==> src/rtl/execute_stage_pkg.sv <==
// Shared execute-stage definitions: opcode encodings and the execute FSM states.
// The writeback stage imports this package as well.
package execute_stage_pkg;

  localparam logic [6:0] OP_NOP  = 7'h00;
  localparam logic [6:0] OP_ADD  = 7'h01;
  localparam logic [6:0] OP_SUB  = 7'h02;
  localparam logic [6:0] OP_AND  = 7'h03;
  localparam logic [6:0] OP_OR   = 7'h04;
  localparam logic [6:0] OP_XOR  = 7'h05;
  localparam logic [6:0] OP_SLT  = 7'h06;
  localparam logic [6:0] OP_SLL  = 7'h07;
  localparam logic [6:0] OP_SRL  = 7'h08;
  localparam logic [6:0] OP_ADDI = 7'h09;
  localparam logic [6:0] OP_MUL  = 7'h0A;

  typedef enum logic [1:0] {
    ST_IDLE = 2'd0,
    ST_MUL  = 2'd1,
    ST_DONE = 2'd2
  } exec_state_t;

endpackage

==> src/rtl/execute_stage_iter_multiplier.sv <==
// Iterative shift-add multiplier: one multiplier bit per cycle, DATA_W cycles.
// done pulses on the final iteration; product holds afterwards until the next start.
module iter_multiplier #(
  parameter int unsigned DATA_W = 32,
  parameter int unsigned CNT_W  = 5
) (
  input  logic              clk,
  input  logic              rst,
  input  logic              start,
  input  logic [DATA_W-1:0] a,
  input  logic [DATA_W-1:0] b,
  output logic              done,
  output logic [DATA_W-1:0] product
);

  logic [DATA_W-1:0] mcand;
  logic [DATA_W-1:0] mplier;
  logic [CNT_W-1:0]  cnt;
  logic              running;

  assign done = running && (cnt == CNT_W'(DATA_W - 1));

  always_ff @(posedge clk or posedge rst) begin
    if (rst) begin
      mcand   <= '0;
      mplier  <= '0;
      product <= '0;
      cnt     <= '0;
      running <= 1'b0;
    end else if (start) begin
      mcand   <= a;
      mplier  <= b;
      product <= '0;
      cnt     <= '0;
      running <= 1'b1;
    end else if (running) begin
      if (mplier[0])
        product <= product + mcand;
      mcand   <= mcand << 1;
      mplier  <= mplier >> 1;
      cnt     <= cnt + 1'b1;
      if (done)
        running <= 1'b0;
    end
  end

endmodule

==> src/rtl/execute_stage.sv <==
// Execute stage: single-cycle ALU plus iterative multiply, with a registered
// valid/ready writeback packet and back-pressure towards decode.
module execute_stage #(
  parameter int unsigned DATA_W = 32,
  parameter int unsigned SH_W   = 5
) (
  input  logic              clk,
  input  logic              rst,
  input  logic              in_valid,
  output logic              in_ready,
  input  logic [6:0]        opcode,
  input  logic [4:0]        dst,
  input  logic [DATA_W-1:0] src1,
  input  logic [DATA_W-1:0] src2,
  input  logic [9:0]        offsetlo,
  output logic              out_valid,
  input  logic              out_ready,
  output logic [4:0]        out_dst,
  output logic [DATA_W-1:0] out_result,
  output logic              out_wr_en,
  output logic              out_illegal,
  output logic              busy
);

  import execute_stage_pkg::*;

  exec_state_t       state, state_nxt;
  logic              accept;
  logic              mul_start;
  logic              mul_done;
  logic              load_mul;
  logic [DATA_W-1:0] mul_product;
  logic [4:0]        mul_dst;
  logic [DATA_W-1:0] alu_result;
  logic              alu_wr_en;
  logic              alu_illegal;

  assign in_ready  = (state == ST_IDLE) && (!out_valid || out_ready);
  assign accept    = in_valid && in_ready;
  assign mul_start = accept && (opcode == OP_MUL);
  assign load_mul  = (state == ST_DONE) && (!out_valid || out_ready);
  assign busy      = (state != ST_IDLE);

  iter_multiplier #(
    .DATA_W (DATA_W),
    .CNT_W  (SH_W)
  ) u_mul (
    .clk     (clk),
    .rst     (rst),
    .start   (mul_start),
    .a       (src1),
    .b       (src2),
    .done    (mul_done),
    .product (mul_product)
  );

  always_comb begin
    alu_result  = '0;
    alu_wr_en   = 1'b1;
    alu_illegal = 1'b0;
    case (opcode)
      OP_NOP:  alu_wr_en  = 1'b0;
      OP_ADD:  alu_result = src1 + src2;
      OP_SUB:  alu_result = src1 - src2;
      OP_AND:  alu_result = src1 & src2;
      OP_OR:   alu_result = src1 | src2;
      OP_XOR:  alu_result = src1 ^ src2;
      OP_SLT:  alu_result = {{(DATA_W-1){1'b0}}, ($signed(src1) < $signed(src2))};
      OP_SLL:  alu_result = src1 << src2[SH_W-1:0];
      OP_SRL:  alu_result = src1 >> src2[SH_W-1:0];
      OP_ADDI: alu_result = src1 + {{(DATA_W-10){offsetlo[9]}}, offsetlo};
      OP_MUL:  alu_result = '0;
      default: begin
        alu_wr_en   = 1'b0;
        alu_illegal = 1'b1;
      end
    endcase
  end

  always_comb begin
    state_nxt = state;
    case (state)
      ST_IDLE: if (mul_start) state_nxt = ST_MUL;
      ST_MUL:  if (mul_done)  state_nxt = ST_DONE;
      ST_DONE: if (load_mul)  state_nxt = ST_IDLE;
      default:                state_nxt = ST_IDLE;
    endcase
  end

  always_ff @(posedge clk or posedge rst) begin
    if (rst) state <= ST_IDLE;
    else     state <= state_nxt;
  end

  always_ff @(posedge clk or posedge rst) begin
    if (rst)            mul_dst <= '0;
    else if (mul_start) mul_dst <= dst;
  end

  // accept and load_mul are exclusive (accept only in IDLE); an accepted MUL
  // still has to drain any packet the consumer takes on the same edge.
  always_ff @(posedge clk or posedge rst) begin
    if (rst) begin
      out_valid   <= 1'b0;
      out_dst     <= '0;
      out_result  <= '0;
      out_wr_en   <= 1'b0;
      out_illegal <= 1'b0;
    end else if (accept && (opcode != OP_MUL)) begin
      out_valid   <= 1'b1;
      out_dst     <= dst;
      out_result  <= alu_result;
      out_wr_en   <= alu_wr_en;
      out_illegal <= alu_illegal;
    end else if (load_mul) begin
      out_valid   <= 1'b1;
      out_dst     <= mul_dst;
      out_result  <= mul_product;
      out_wr_en   <= 1'b1;
      out_illegal <= 1'b0;
    end else if (out_ready) begin
      out_valid   <= 1'b0;
    end
  end

endmodule
==> config.mk <==
export PLATFORM = ihp-sg13g2
export DESIGN_NAME = execute_stage
export DESIGN_NICKNAME = d
export VERILOG_FILES = /design/src/rtl/execute_stage_pkg.sv /design/src/rtl/execute_stage_iter_multiplier.sv /design/src/rtl/execute_stage.sv
export SDC_FILE = /design/constraint.sdc
export NUM_CORES = 1
export LEC_CHECK = 0
export BUFFER_PORTS_ARGS = -buffer_cell sg13g2_buf_2
export CORE_AREA = 20 20 238 241
export DETAILED_ROUTE_END_ITERATION = 12
export DIE_AREA = 0 0 258 261
export PLACE_DENSITY = 0.82
export SLEW_MARGIN = 10
export SYNTH_ARGS = -nofsm -noshare
export SYNTH_HDL_FRONTEND = slang
export SYNTH_SLANG_ARGS = --single-unit
==> constraint.sdc <==
create_clock -name clk -period 4.1 [get_ports clk]
set_clock_uncertainty 0.05 [all_clocks]
set_input_delay 0.41 -clock clk [delete_from_list [all_inputs] [get_ports clk]]
set_output_delay 0.41 -clock clk [all_outputs]
set_load 0.1 [all_outputs]
### Word level (Yosys, flattened, before mapping)

Index checks and enable logic that the tools add are counted.

* bits in writable memories: 0
* input port bits: 90
* bits in read-only memories: 0
* bits in latches: 0
* memories kept: 0
* register bits: 149

* reductions and logical operators: 19
* div/mod/pow operators: 0
* muxes and demuxes: 30
* equality and inequality tests: 17
* $mul: 0
* add/subtract/negate cells: 5
* order comparisons: 1
* shift operators: 2
* bitwise logic cells: 3

Operator list (count)
* two-way mux 32 bit: 9
* one-hot mux 32 bit (9 select lines): 1
* adder 32 bit: 3
* bitwise AND 32 bit: 1
* < comparator 32 bit: 1
* bitwise OR 32 bit: 1
* left shift 32 x 5 -> 32 bit: 1
* right shift 32 x 5 -> 32 bit: 1
* subtractor 32 bit: 1
* bitwise XOR 32 bit: 1
* == test 7 x 3 -> 1 bit, second input constant: 4
* == test 7 x 4 -> 1 bit, second input constant: 3
* two-way mux 5 bit: 4
* == test 7 x 2 -> 1 bit, second input constant: 2
* two-way mux 1 bit: 12
* OR reduction 11 bit: 1
* OR reduction 10 bit: 1
* nonzero test 2 bit: 4
* == test 7 x 1 -> 1 bit, second input constant: 1
* logical NOT 7 bit: 1
* inequality test 7 x 4 -> 1 bit, second input constant: 1
* logical AND 1 bit: 6
* two-way mux 2 bit: 3
* inequality test 2 bit, second input constant: 3
* 11 further kinds: 11

### Depth between registers and ports, before layout

Gate-level depths: netlist (run 1).

* depth in word-level cells: 7
* gate-level depth with buffers: 25
* mapped depth without buffers: 19

### Hierarchy

From an unflattened synthesis (run 1), not the netlist that was laid out.

* cells, all modules: 2654
* area total of the unflattened synthesis: 31742.1 µm²

Modules (own cells, without submodules)
* execute_stage: area an instance 20108.7 µm², instances 1, cells each 1840
* iter_multiplier: area an instance 11633.4 µm², instances 1, cells each 814

### Worst setup path after synthesis (run 1)

Ideal clock, no wire load.

* path kind: input port to flip-flop
* start point: in opcode[6]
* end point: reg out_result[30]
* arrival time: 2.976 ns
* required time: 3.927 ns
* stages on the path: 23
* setup slack: 0.951 ns
* path through: or3_1 buf_4 nor3_2 buf_4 mux2_1 xnor2_1 or3_2 a21oi_2 o21ai_1 a22oi_1 or4_1 buf_4 o21ai_1 a221oi_1 o21ai_1 nand4_1 nand4_1 buf_4 nand4_1 nand4_1 xnor2_1 a221oi_1 o21ai_1

* word-level cells in the longest chain between the ends: 3
* elaborated cells between the ends (all ways): 14
* those cells by class: eq/ne (10); mux (2); reduce/logical (2)

RTL lines
* start, declared: line execute_stage.sv:11 `input logic [6:0] opcode,`
* == test 7 x 4 -> 1 bit (tied with other cells): line execute_stage.sv:61 `case (opcode)`
* one-hot mux 32 bit (9 select lines) / logical AND 1 bit (equally long branches): line execute_stage.sv:61, execute_stage.sv:109
* two-way mux 32 bit / nonzero test 2 bit (equally long branches)
* end signal, assigned: line execute_stage.sv:112 `out_result <= alu_result;`
* end signal, assigned: line execute_stage.sv:118 `out_result <= mul_product;`
* end, declared: line execute_stage.sv:19 `output logic [DATA_W-1:0] out_result,`

Parallel ways exist; a longest one is shown, timed or not.
A chain may end at the register's enable or synchronous reset.

### Worst setup path in the final report (run 1)

Ends and elaborated chain as after synthesis.

==> flow_metrics.tcl, run 1 <==
set metrics [dict create \
    holdPathStages 2 \
    viasPerCell 7.10 \
    routedWlPerCell_um 30.7 \
    dieArea_sq_um 67300 \
    path_clk_slew_ns 0.03 \
    nWellTaps 0 \
    crit_type "input pin to flip-flop" \
    cts_root_buffer "buf_8" \
    ctsResizeCount 0 \
    clock_sinks 149 \
    htreeDepth 5 \
    holdPathEnd "mul_dst[1]" \
    yosys_warnings 1 \
    hold_violations 0 \
    vdd_drop_max_mv 4.42 \
    synth.distinct_cells 39 \
    grt_pass1_vias 16500 \
    ff2ff_path_depth 19 \
    dpl.hpwl_um 63100 \
    reg2reg_slack_ns 0.83 \
    clock.fmax_mhz 271 \
    ant_nets 0 \
    worstMarginPinSlew_ns 0.653 \
    diodes 0 \
    slew_viol_final 0 \
    power_leakage_nw 1160 \
    die_w_um 258 \
    finalSetupTns_ns 0 \
    drt-initial-drc-count 1532 \
    endpoint_kind "flip-flop" \
    hp-start "dst[1]" \
    grt_max_degree 17 \
    ff_latch_area_sq_um 7300 \
    required_ns 4.30 \
    final_common_cell "nor2_1" \
    drv_fanout 1 \
    cp_max_fo 7 \
    drc 0 \
    setup_violations 0 \
    synth_cells 2415 \
    r2r_end "u_mul.product[30]" \
    track_usage_pct 14.7 \
    syn_area_per_cell_sq_um 12.2 \
    syn_to_final_growth_pct 6.08 \
    netlist_area_sq_um 29400 \
    place.gp.congestion 0.643 \
    start_kind "input pin" \
    row_count 57 \
    start_util_pct 62.8 \
    rsz0062_at_grt "no" \
    clk_latency_ns 0.37 \
    multi_input_area_sq_um 19200 \
    cts_tree "done" \
    post-cts-setup-buffers 0 \
    syn-num-nets 2505 \
    slew-limit-headroom_pct 74.0 \
    drive_above_1_share_pct 8.53 \
    fin_crit_ns 3.69 \
    reg2reg_from "u_mul.product[0]" \
    antenna_found_initial 0 \
    synth-seq-cells 149 \
    status "finished, violations left" \
    hold_class "input pin to flip-flop" \
    period_share_pct 89.9 \
    gr-total-overflow 0 \
    io_pins 132 \
    arrival_ns 3.88 \
    utilization_pct 66.7 \
    final_cell_mix "nor2_1 (305), o21ai_1 (276), nand2_1 (276)" \
    vias 17800 \
    violations "max-fanout violations" \
    pre_cts_ws_ns 0.202 \
    port_buffers 131 \
    core_area_sq_um 46800 \
    cts_buffers 49 \
    total_power_mw 6.99 \
    synth-seq-area-share_pct 24.8 \
    maxCapViolCount 0 \
    fill_cells 2407 \
    die_h_um 261 \
    layout_setup_ws_ns 0.413 \
    grt_pass1_wl_um 116000 \
    totalWireLength_um 77000 \
    synth-main-ff-cell "dfrbpq_1" \
    layout.nets 2589 \
    drtPass1Iterations 5 \
    power.density_nw_per_um2 224 \
    hold_buffers 0 \
    clock_path_buffers 3 \
]
[metrics by stage]
step | cell area, sq um | cells | hold WS [ns]
after floorplan | 29400 | 2415 | 0.226
after global placement | 29700 | 2448 | 0.222
after detailed placement | 29700 | 2448 | 0.227
after CTS | 31200 | 2508 | 0.160
after global routing | 31200 | 2508 | 0.157
final | 31200 | 2508 | 0.191
[worst max-delay path by stage]
| stage | start | end | depth (start not counted) | slack, ns |
|---|---|---|---|---|
| after floorplan | rst | mul_dst[0] | 1 | 0.89 |
| after global placement | opcode[6] | out_result[30] | 20 | 0.35 |
| after detailed placement | opcode[6] | out_result[30] | 20 | 0.20 |
| after CTS | opcode[6] | out_result[30] | 20 | 0.59 |
| after global routing | opcode[6] | out_result[30] | 20 | 0.17 |
| final | opcode[6] | out_result[30] | 20 | 0.41 |
[report_power, final]
part | switching (mW) | internal, mW | total [mW]
clock network | 0.536 | 1.16 | 1.70
logic | 1.51 | 0.898 | 2.41
registers | 0.307 | 2.58 | 2.88
[logic make-up (layout without fill, tap and decap cells)]
logic type | count (synthesis) | count (layout) | share of synthesized area, %
xor+xnor | 159 | 159 | 7.84
buf+inv | 390 | 483 | 10.1
simple gates | 911 | 911 | 25.4
flops | 149 | 149 | 24.8
mux | 155 | 155 | 9.63
compound gates | 651 | 651 | 22.2
[synth_stat cells, types with 19 or more instances]
cell type / number / share of area (%)
mux2_1: 152 / 9.4
a21o_1: 48 / 2.1
buf_1: 273 / 6.7
nand2_1: 276 / 6.8
buf_2: 25 / 0.77
dfrbpq_1: 149 / 25
nor3_1: 44 / 1.4
buf_4: 19 / 0.94
a21oi_1: 213 / 6.6
o21ai_1: 276 / 8.5
nand4_1: 27 / 1.0
nor2_1: 305 / 7.5
nand2b_1: 31 / 0.96
a221oi_1: 58 / 2.9
and2_1: 37 / 1.1
or2_1: 19 / 0.59
nor2b_1: 51 / 1.6
inv_1: 67 / 1.2
xnor2_1: 132 / 6.5
xor2_1: 27 / 1.3
a22oi_1: 46 / 1.7
nand3_1: 69 / 2.1
[state kept, by name (all words and copies together), names as in the netlist]
register and flops:
u_mul.running 1, u_mul.cnt 5, out_valid 1, u_mul.mcand 32
out_illegal 1, u_mul.mplier 32, out_wr_en 1, mul_dst 5
out_dst 5, out_result 32, u_mul.product 32, state 2
[worst max-delay path, stage by stage]
cell and delay [ns]:
buf_2 0.07, nor3_2 0.16, nand3_1 0.39, a21oi_1 0.26, xnor2_1 0.17, nor3_2 0.13
and2_1 0.19, nand3_1 0.11, a22oi_1 0.12, or4_1 0.18, o21ai_1 0.11, a221oi_1 0.28
o21ai_1 0.22, nand3_1 0.12, nand4_1 0.31, nand4_1 0.13, nand4_1 0.15, xnor2_1 0.13
a221oi_1 0.17, o21ai_1 0.07
[metal layers]
layer | vias up | part of all wire, % | wire [um] | GRT usage [%]
Metal4 | 33 | 11 | 8460 | 2.05
Metal5 | - | 0.24 | 188 | 0
Metal3 | 1145 | 44 | 33500 | 23.0
Metal1 | 8442 | - | - | -
Metal2 | 8181 | 45 | 34800 | 35.2
[layout make-up]
cell class / count / area share (%)
multi-input combinational: 1876 / 61.4
sequential: 149 / 23.4
timing repair buffer: 355 / 9.05
clock buffer: 49 / 4.82
inverter: 68 / 1.19
clock inverter: 11 / 0.192
(Power assumes the default switching activity.)
==> inputs of run 2 (changes only) <==
- CORE_AREA: 20 20 238 241 -> 20 20 244 247
- DIE_AREA: 0 0 258 261 -> 0 0 264 267
- PLACE_DENSITY: 0.82 -> 0.83
- SYNTH_HIERARCHICAL: not set -> 1
==> flow_metrics.tcl, run 2 <==
set metrics [dict create \
    fill_cells 2560 \
    clock_path_buffers 3 \
    wl_metal4_um 10300 \
    crit_buf_inv 3 \
    drtPass1Iterations 5 \
    dieArea_sq_um 70500 \
    start_kind "input pin" \
    yosys_warnings 4 \
    slew_viol_final 0 \
    clk_latency_ns 0.38 \
    crit_path_cell_trace "buf_2 > nand3b_1 > or2_1 > buf_1 > buf_1 > mux2_2 > a221oi_1 > or4_2 > nor4_2 > o21ai_1 > a22oi_1 > nor4_2 > xnor2_1 > a21oi_1 > and4_1 > o21ai_1" \
    path_clk_slew_ns 0.03 \
    grt_pass1_wl_um 131000 \
    synth-seq-cells 149 \
    total_power_mw 7.11 \
    fin_crit_ns 3.16 \
    final_cell_mix "o21ai_1 (300), nor2_1 (299), nand2_1 (286)" \
    hold_class "input pin to flip-flop" \
    nWellTaps 0 \
    ant_nets 0 \
    violations "max-fanout violations" \
    hold_violations 0 \
    crit_start "opcode[1]" \
    slew-limit-headroom_pct 76.2 \
    syn-num-nets 2744 \
    ff_latch_area_sq_um 7300 \
    synth_top_area_share_pct 23.0 \
    finalSetupTns_ns 0 \
    vias 20400 \
    ctsResizeCount 0 \
    maxCapViolCount 0 \
    layout.nets 2888 \
    dpl.hpwl_um 70400 \
    viasPerCell 7.28 \
    reg2reg_from "u_mul/mcand[1]" \
    power.density_nw_per_um2 211 \
    drt-initial-drc-count 2095 \
    setup_violations 0 \
    rsz0062_at_grt "no" \
    synth_most_common_cell "o21ai_1" \
    drv_fanout 1 \
    max_stage_delay_ns 0.46 \
    worst_path_max_delay_cell "nand3b_1" \
    drc 0 \
    period_share_pct 77.1 \
    reg2reg_slack_ns 1.65 \
    syn_area_per_cell_sq_um 12.0 \
    cts_buffers 49 \
    hp-start "src2[4]" \
    hold_buffers 0 \
    arrival_ns 3.35 \
    synthTopCellsByCount "o21ai_1 (300), nor2_1 (299), nand2_1 (286)" \
    htreeDepth 5 \
    synth-seq-area-share_pct 23.0 \
    cp_max_fo 8 \
    synth_cells 2654 \
    core_area_sq_um 49900 \
    clock.fmax_mhz 316 \
    routedWlPerCell_um 30.8 \
    row_count 59 \
    io_pins 132 \
    post-cts-setup-buffers 0 \
    gr-total-overflow 0 \
    netlist_area_sq_um 31700 \
    crit_type "input pin to flip-flop" \
    utilization_pct 67.5 \
    grt_max_degree 17 \
    worstMarginPinSlew_ns 0.597 \
    cpLargestDelayFamily "simple AND/OR/NAND/NOR gates" \
    port_buffers 131 \
    place.gp.congestion 0.596 \
    syn_to_final_growth_pct 6.05 \
    synthTopCellsByArea "dfrbpq_1 (23%), o21ai_1 (8.6%), a21oi_1 (8.0%)" \
    endpoint_kind "flip-flop" \
    status "finished, violations left" \
    diodes 0 \
    drive_above_1_share_pct 7.70 \
    synth-main-ff-cell "dfrbpq_1" \
    multi_input_area_sq_um 21200 \
    clock_sinks 149 \
    layout_setup_ws_ns 0.938 \
    totalWireLength_um 86600 \
    die_w_um 264 \
    power_leakage_nw 1200 \
    cts_tree "done" \
    grt_pass1_vias 18800 \
    required_ns 4.29 \
    antenna_found_initial 0 \
    metal2_length_um 38300 \
    die_h_um 267 \
    wl_metal3_um 37600 \
    pre_cts_ws_ns 0.712 \
    cts_root_buffer "buf_8" \
    synth.distinct_cells 42 \
    start_util_pct 63.6 \
    vdd_drop_max_mv 12.8 \
    synth_top_area_cell "dfrbpq_1" \
    track_usage_pct 15.7 \
    final_common_cell "o21ai_1" \
]
==> run 2: final timing paths <==
path / cells after the start / endpoint
worst max-delay path: 16 / out_result[30]
worst min-delay path: 3 / u_mul/mplier[4]
worst max register to register: 11 / u_mul/product[31]
worst min register to register: 2 / out_dst[4]
max in group asynchronous: 6 / u_mul/mplier[3]
min in group asynchronous: 2 / u_mul/product[31]
==> run 2: final cells by class <==
| class | count | share of cell area, % |
|---|---|---|
| Inverter | 99 | 1.61 |
| Sequential cell | 149 | 21.7 |
| Timing Repair Buffer | 394 | 9.22 |
| Clock buffer | 49 | 4.47 |
| Clock inverter | 11 | 0.178 |
| Multi-Input combinational cell | 2105 | 62.8 |
==> run 2: logic make-up (layout without fill, tap and decap cells) <==
group                     Yosys count  in the layout  share of synthesized area, %
muxes                             133            133                          7.67
DFF                               149            149                          23.0
xor gates and xnor gates          150            150                          6.86
buffers and inverters             400            553                          10.4
and+or+nand+nor                  1062           1062                          28.3
AOI/OAI and AO/OA                 760            760                          23.8
==> run 2: report_power, final <==
group	internal, mW	switching (mW)
clock network	1.17	0.554
registers	2.60	0.376
logic	0.890	1.53
==> run 2: worst reg2reg max path, stage by stage (launching register included) <==
cell and delay, ns:
dfrbpq_1 0.24, or2_1 0.14, a221oi_1 0.24, o21ai_1 0.19
a221oi_1 0.40, nor4_2 0.16, or2_1 0.18, a221oi_1 0.25
nor2_1 0.10, o21ai_1 0.06, nand4_1 0.15, mux2_1 0.17
==> run 2: layer usage <==
metal,track usage (%),share of wire (%)
Metal3,24.3,43
Metal4,2.02,12
Metal5,0.0540,0.50
Metal2,37.7,44
==> run 2: metrics by stage <==
stage                     std cells  cell area, sq um  hold WS [ns]
after floorplan                2654             31700         0.228
after global placement         2747             32100         0.226
after detailed placement       2747             32100         0.229
after CTS                      2807             33700         0.142
after global routing           2807             33700        0.0419
final                          2807             33700         0.149
==> inputs of run 3 (changes only) <==
- ABC_AREA: not set -> 1
- CORE_AREA: 20 20 244 247 -> 20 20 233 236
- DIE_AREA: 0 0 264 267 -> 0 0 253 256
- clock period: 4.1 -> 3.2 ns (I/O delays scaled with it)
==> flow_metrics.tcl, run 3 <==
set metrics [dict create \
    clock_path_buffers 3 \
    clk_latency_ns 0.38 \
    final_common_cell "nand2_1" \
    io_pins 132 \
    die_h_um 256 \
    layout_setup_ws_ns 0.124 \
    synth_cells 2559 \
    power.density_nw_per_um2 289 \
    layout.nets 2947 \
    crit_buf_inv 1 \
    dpl.hpwl_um 66300 \
    vias 19100 \
    nWellTaps 0 \
    drt-initial-drc-count 1827 \
    synth_most_common_cell "nand2_1" \
    synth-seq-area-share_pct 25.9 \
    core_area_sq_um 45000 \
    totalWireLength_um 81700 \
    place.gp.congestion 0.650 \
    yosys_warnings 4 \
    slew-limit-headroom_pct 74.7 \
    power_leakage_nw 1030 \
    slew_viol_final 0 \
    clock_sinks 149 \
    diodes 0 \
    crit_type "input pin to flip-flop" \
    synth-main-ff-cell "dfrbpq_1" \
    cpMostUsedCell "nand2_2" \
    total_power_mw 9.02 \
    fin_crit_ns 3.08 \
    grt_pass1_wl_um 123000 \
    cts_tree "done" \
    reg2reg_slack_ns 0.19 \
    synth_top_area_share_pct 25.9 \
    synthTopCellsByArea "dfrbpq_1 (26%), nand2_1 (13%), o21ai_1 (7.7%)" \
    netlist_area_sq_um 28200 \
    cts_buffers 49 \
    synth.distinct_cells 36 \
    comb_power_share_pct 33.8 \
    seqPwrFrac_pct 41.3 \
    antenna_found_initial 0 \
    gr-total-overflow 0 \
    pre_cts_ws_ns -0.179 \
    p_sw_mw 3.11 \
    synthTopCellsByCount "nand2_1 (500), inv_1 (333), nor2_1 (259)" \
    fin_hold_ws_ns 0.107 \
    routedWlPerCell_um 28.5 \
    maxCapViolCount 0 \
    drtPass1Iterations 5 \
    vdd_drop_max_mv 11.6 \
    hold_violations 0 \
    syn-num-nets 2649 \
    utilization_pct 69.3 \
    port_buffers 131 \
    worst_path_max_delay_cell "o21ai_1" \
    endpoint_kind "flip-flop" \
    cts_root_buffer "buf_8" \
    synth_top_area_cell "dfrbpq_1" \
    drive_above_1_share_pct 11.9 \
    swShare_pct 34.4 \
    grt_max_degree 17 \
    p_int_mw 5.92 \
    required_ns 3.40 \
    violations "max-fanout violations" \
    status "finished, violations left" \
    clock.fmax_mhz 325 \
    syn_to_final_growth_pct 10.7 \
    start_util_pct 62.6 \
    dieArea_sq_um 64800 \
    cp_max_fo 4 \
    grt_pass1_vias 17600 \
    drv_fanout 1 \
    start_kind "input pin" \
    max_stage_delay_ns 0.17 \
    power_frac_clock_pct 24.9 \
    htreeDepth 5 \
    hold_buffers 0 \
    final_cell_mix "nand2_1 (493), inv_1 (343), buf_1 (266)" \
    synth-seq-cells 149 \
    rsz0062_at_grt "yes" \
    row_count 56 \
    setup_violations 0 \
    track_usage_pct 16.3 \
    cpLargestDelayFamily "simple AND/OR/NAND/NOR gates" \
    syn_area_per_cell_sq_um 11.0 \
    arrival_ns 3.28 \
    drc 0 \
    viasPerCell 6.68 \
    path_clk_slew_ns 0.03 \
    ant_nets 0 \
    hold_class "input pin to flip-flop" \
    period_share_pct 96.1 \
    die_w_um 253 \
    worstMarginPinSlew_ns 0.635 \
]
## run 3: cell types whose count changed after synthesis, sizes merged, moves of 56 or more
cell    delta
xnor2     -84
mux2      -83
o21ai     -60
a21oi     -57
nand3     +69
buf      -137
nand2    +311
inv      +251
a221oi    -56
## run 3: area by class of cell
type | count | area [sq um]
sequential | 149 | 7300
multi-input combinational | 1895 | 17100
clock inverter | 11 | 59.9
timing repair buffer | 412 | 3340
inverter | 350 | 1950
clock buffer | 49 | 1500
fill | 2371 | 13800
## run 3: logic make-up after synthesis
kind of cell | Yosys count | synth area share (%)
AND/OR/NAND/NOR | 1259 | 37.1
buffers and inverters | 515 | 13.7
XOR/XNOR | 31 | 1.60
flip-flops | 149 | 25.9
AO/OA/AOI/OAI | 556 | 18.6
multiplexers | 49 | 3.16
## run 3: timing repair
action | CTS | global route
endpoints found under the setup margin | 0 | 7
setup buffers | 0 | 20
resized for setup | 0 | 15
## run 3: path summary, 6_finish.rpt
kind | startpoint | depth (start not counted) | to
worst min-delay path | dst[3] | 2 | mul_dst[3]
worst min register to register | u_mul/cnt[3] | 1 | u_mul/cnt[3]
min in group asynchronous | rst | 2 | u_mul/mcand[20]
worst max register to register | u_mul/mcand[1] | 37 | u_mul/product[31]
max in group asynchronous | rst | 5 | u_mul/mcand[1]
worst max-delay path | opcode[4] | 37 | out_result[28]
## run 3: routing by layer
layer / track usage, % / vias up / wire length (um)
Metal1: - / 8985 / -
Metal2: 37.4 / 8686 / 34200
Metal3: 26.8 / 1386 / 37200
Metal4: 2.09 / 87 / 9440
Metal5: 0.175 / - / 963
## run 3: stage by stage
stage,area [sq um],setup TNS (ns),cells
floorplan,28200,0,2559
global placement,29400,-0.0378,2786
detailed placement,29400,-0.912,2786
CTS,31000,0,2846
global route,31200,-0.215,2866
finish,31200,0,2866
## run 3: power by group through the flow
| stage | registers (mW) | clock network [mW] | logic, mW |
|---|---|---|---|
| floorplan | 4.04 | 0 | 1.89 |
| global route | 3.78 | 2.34 | 3.31 |
| CTS | 3.72 | 2.24 | 2.96 |
| finish | 3.73 | 2.25 | 3.05 |
| detailed placement | 3.74 | 0 | 2.93 |
| global placement | 3.72 | 0 | 2.83 |
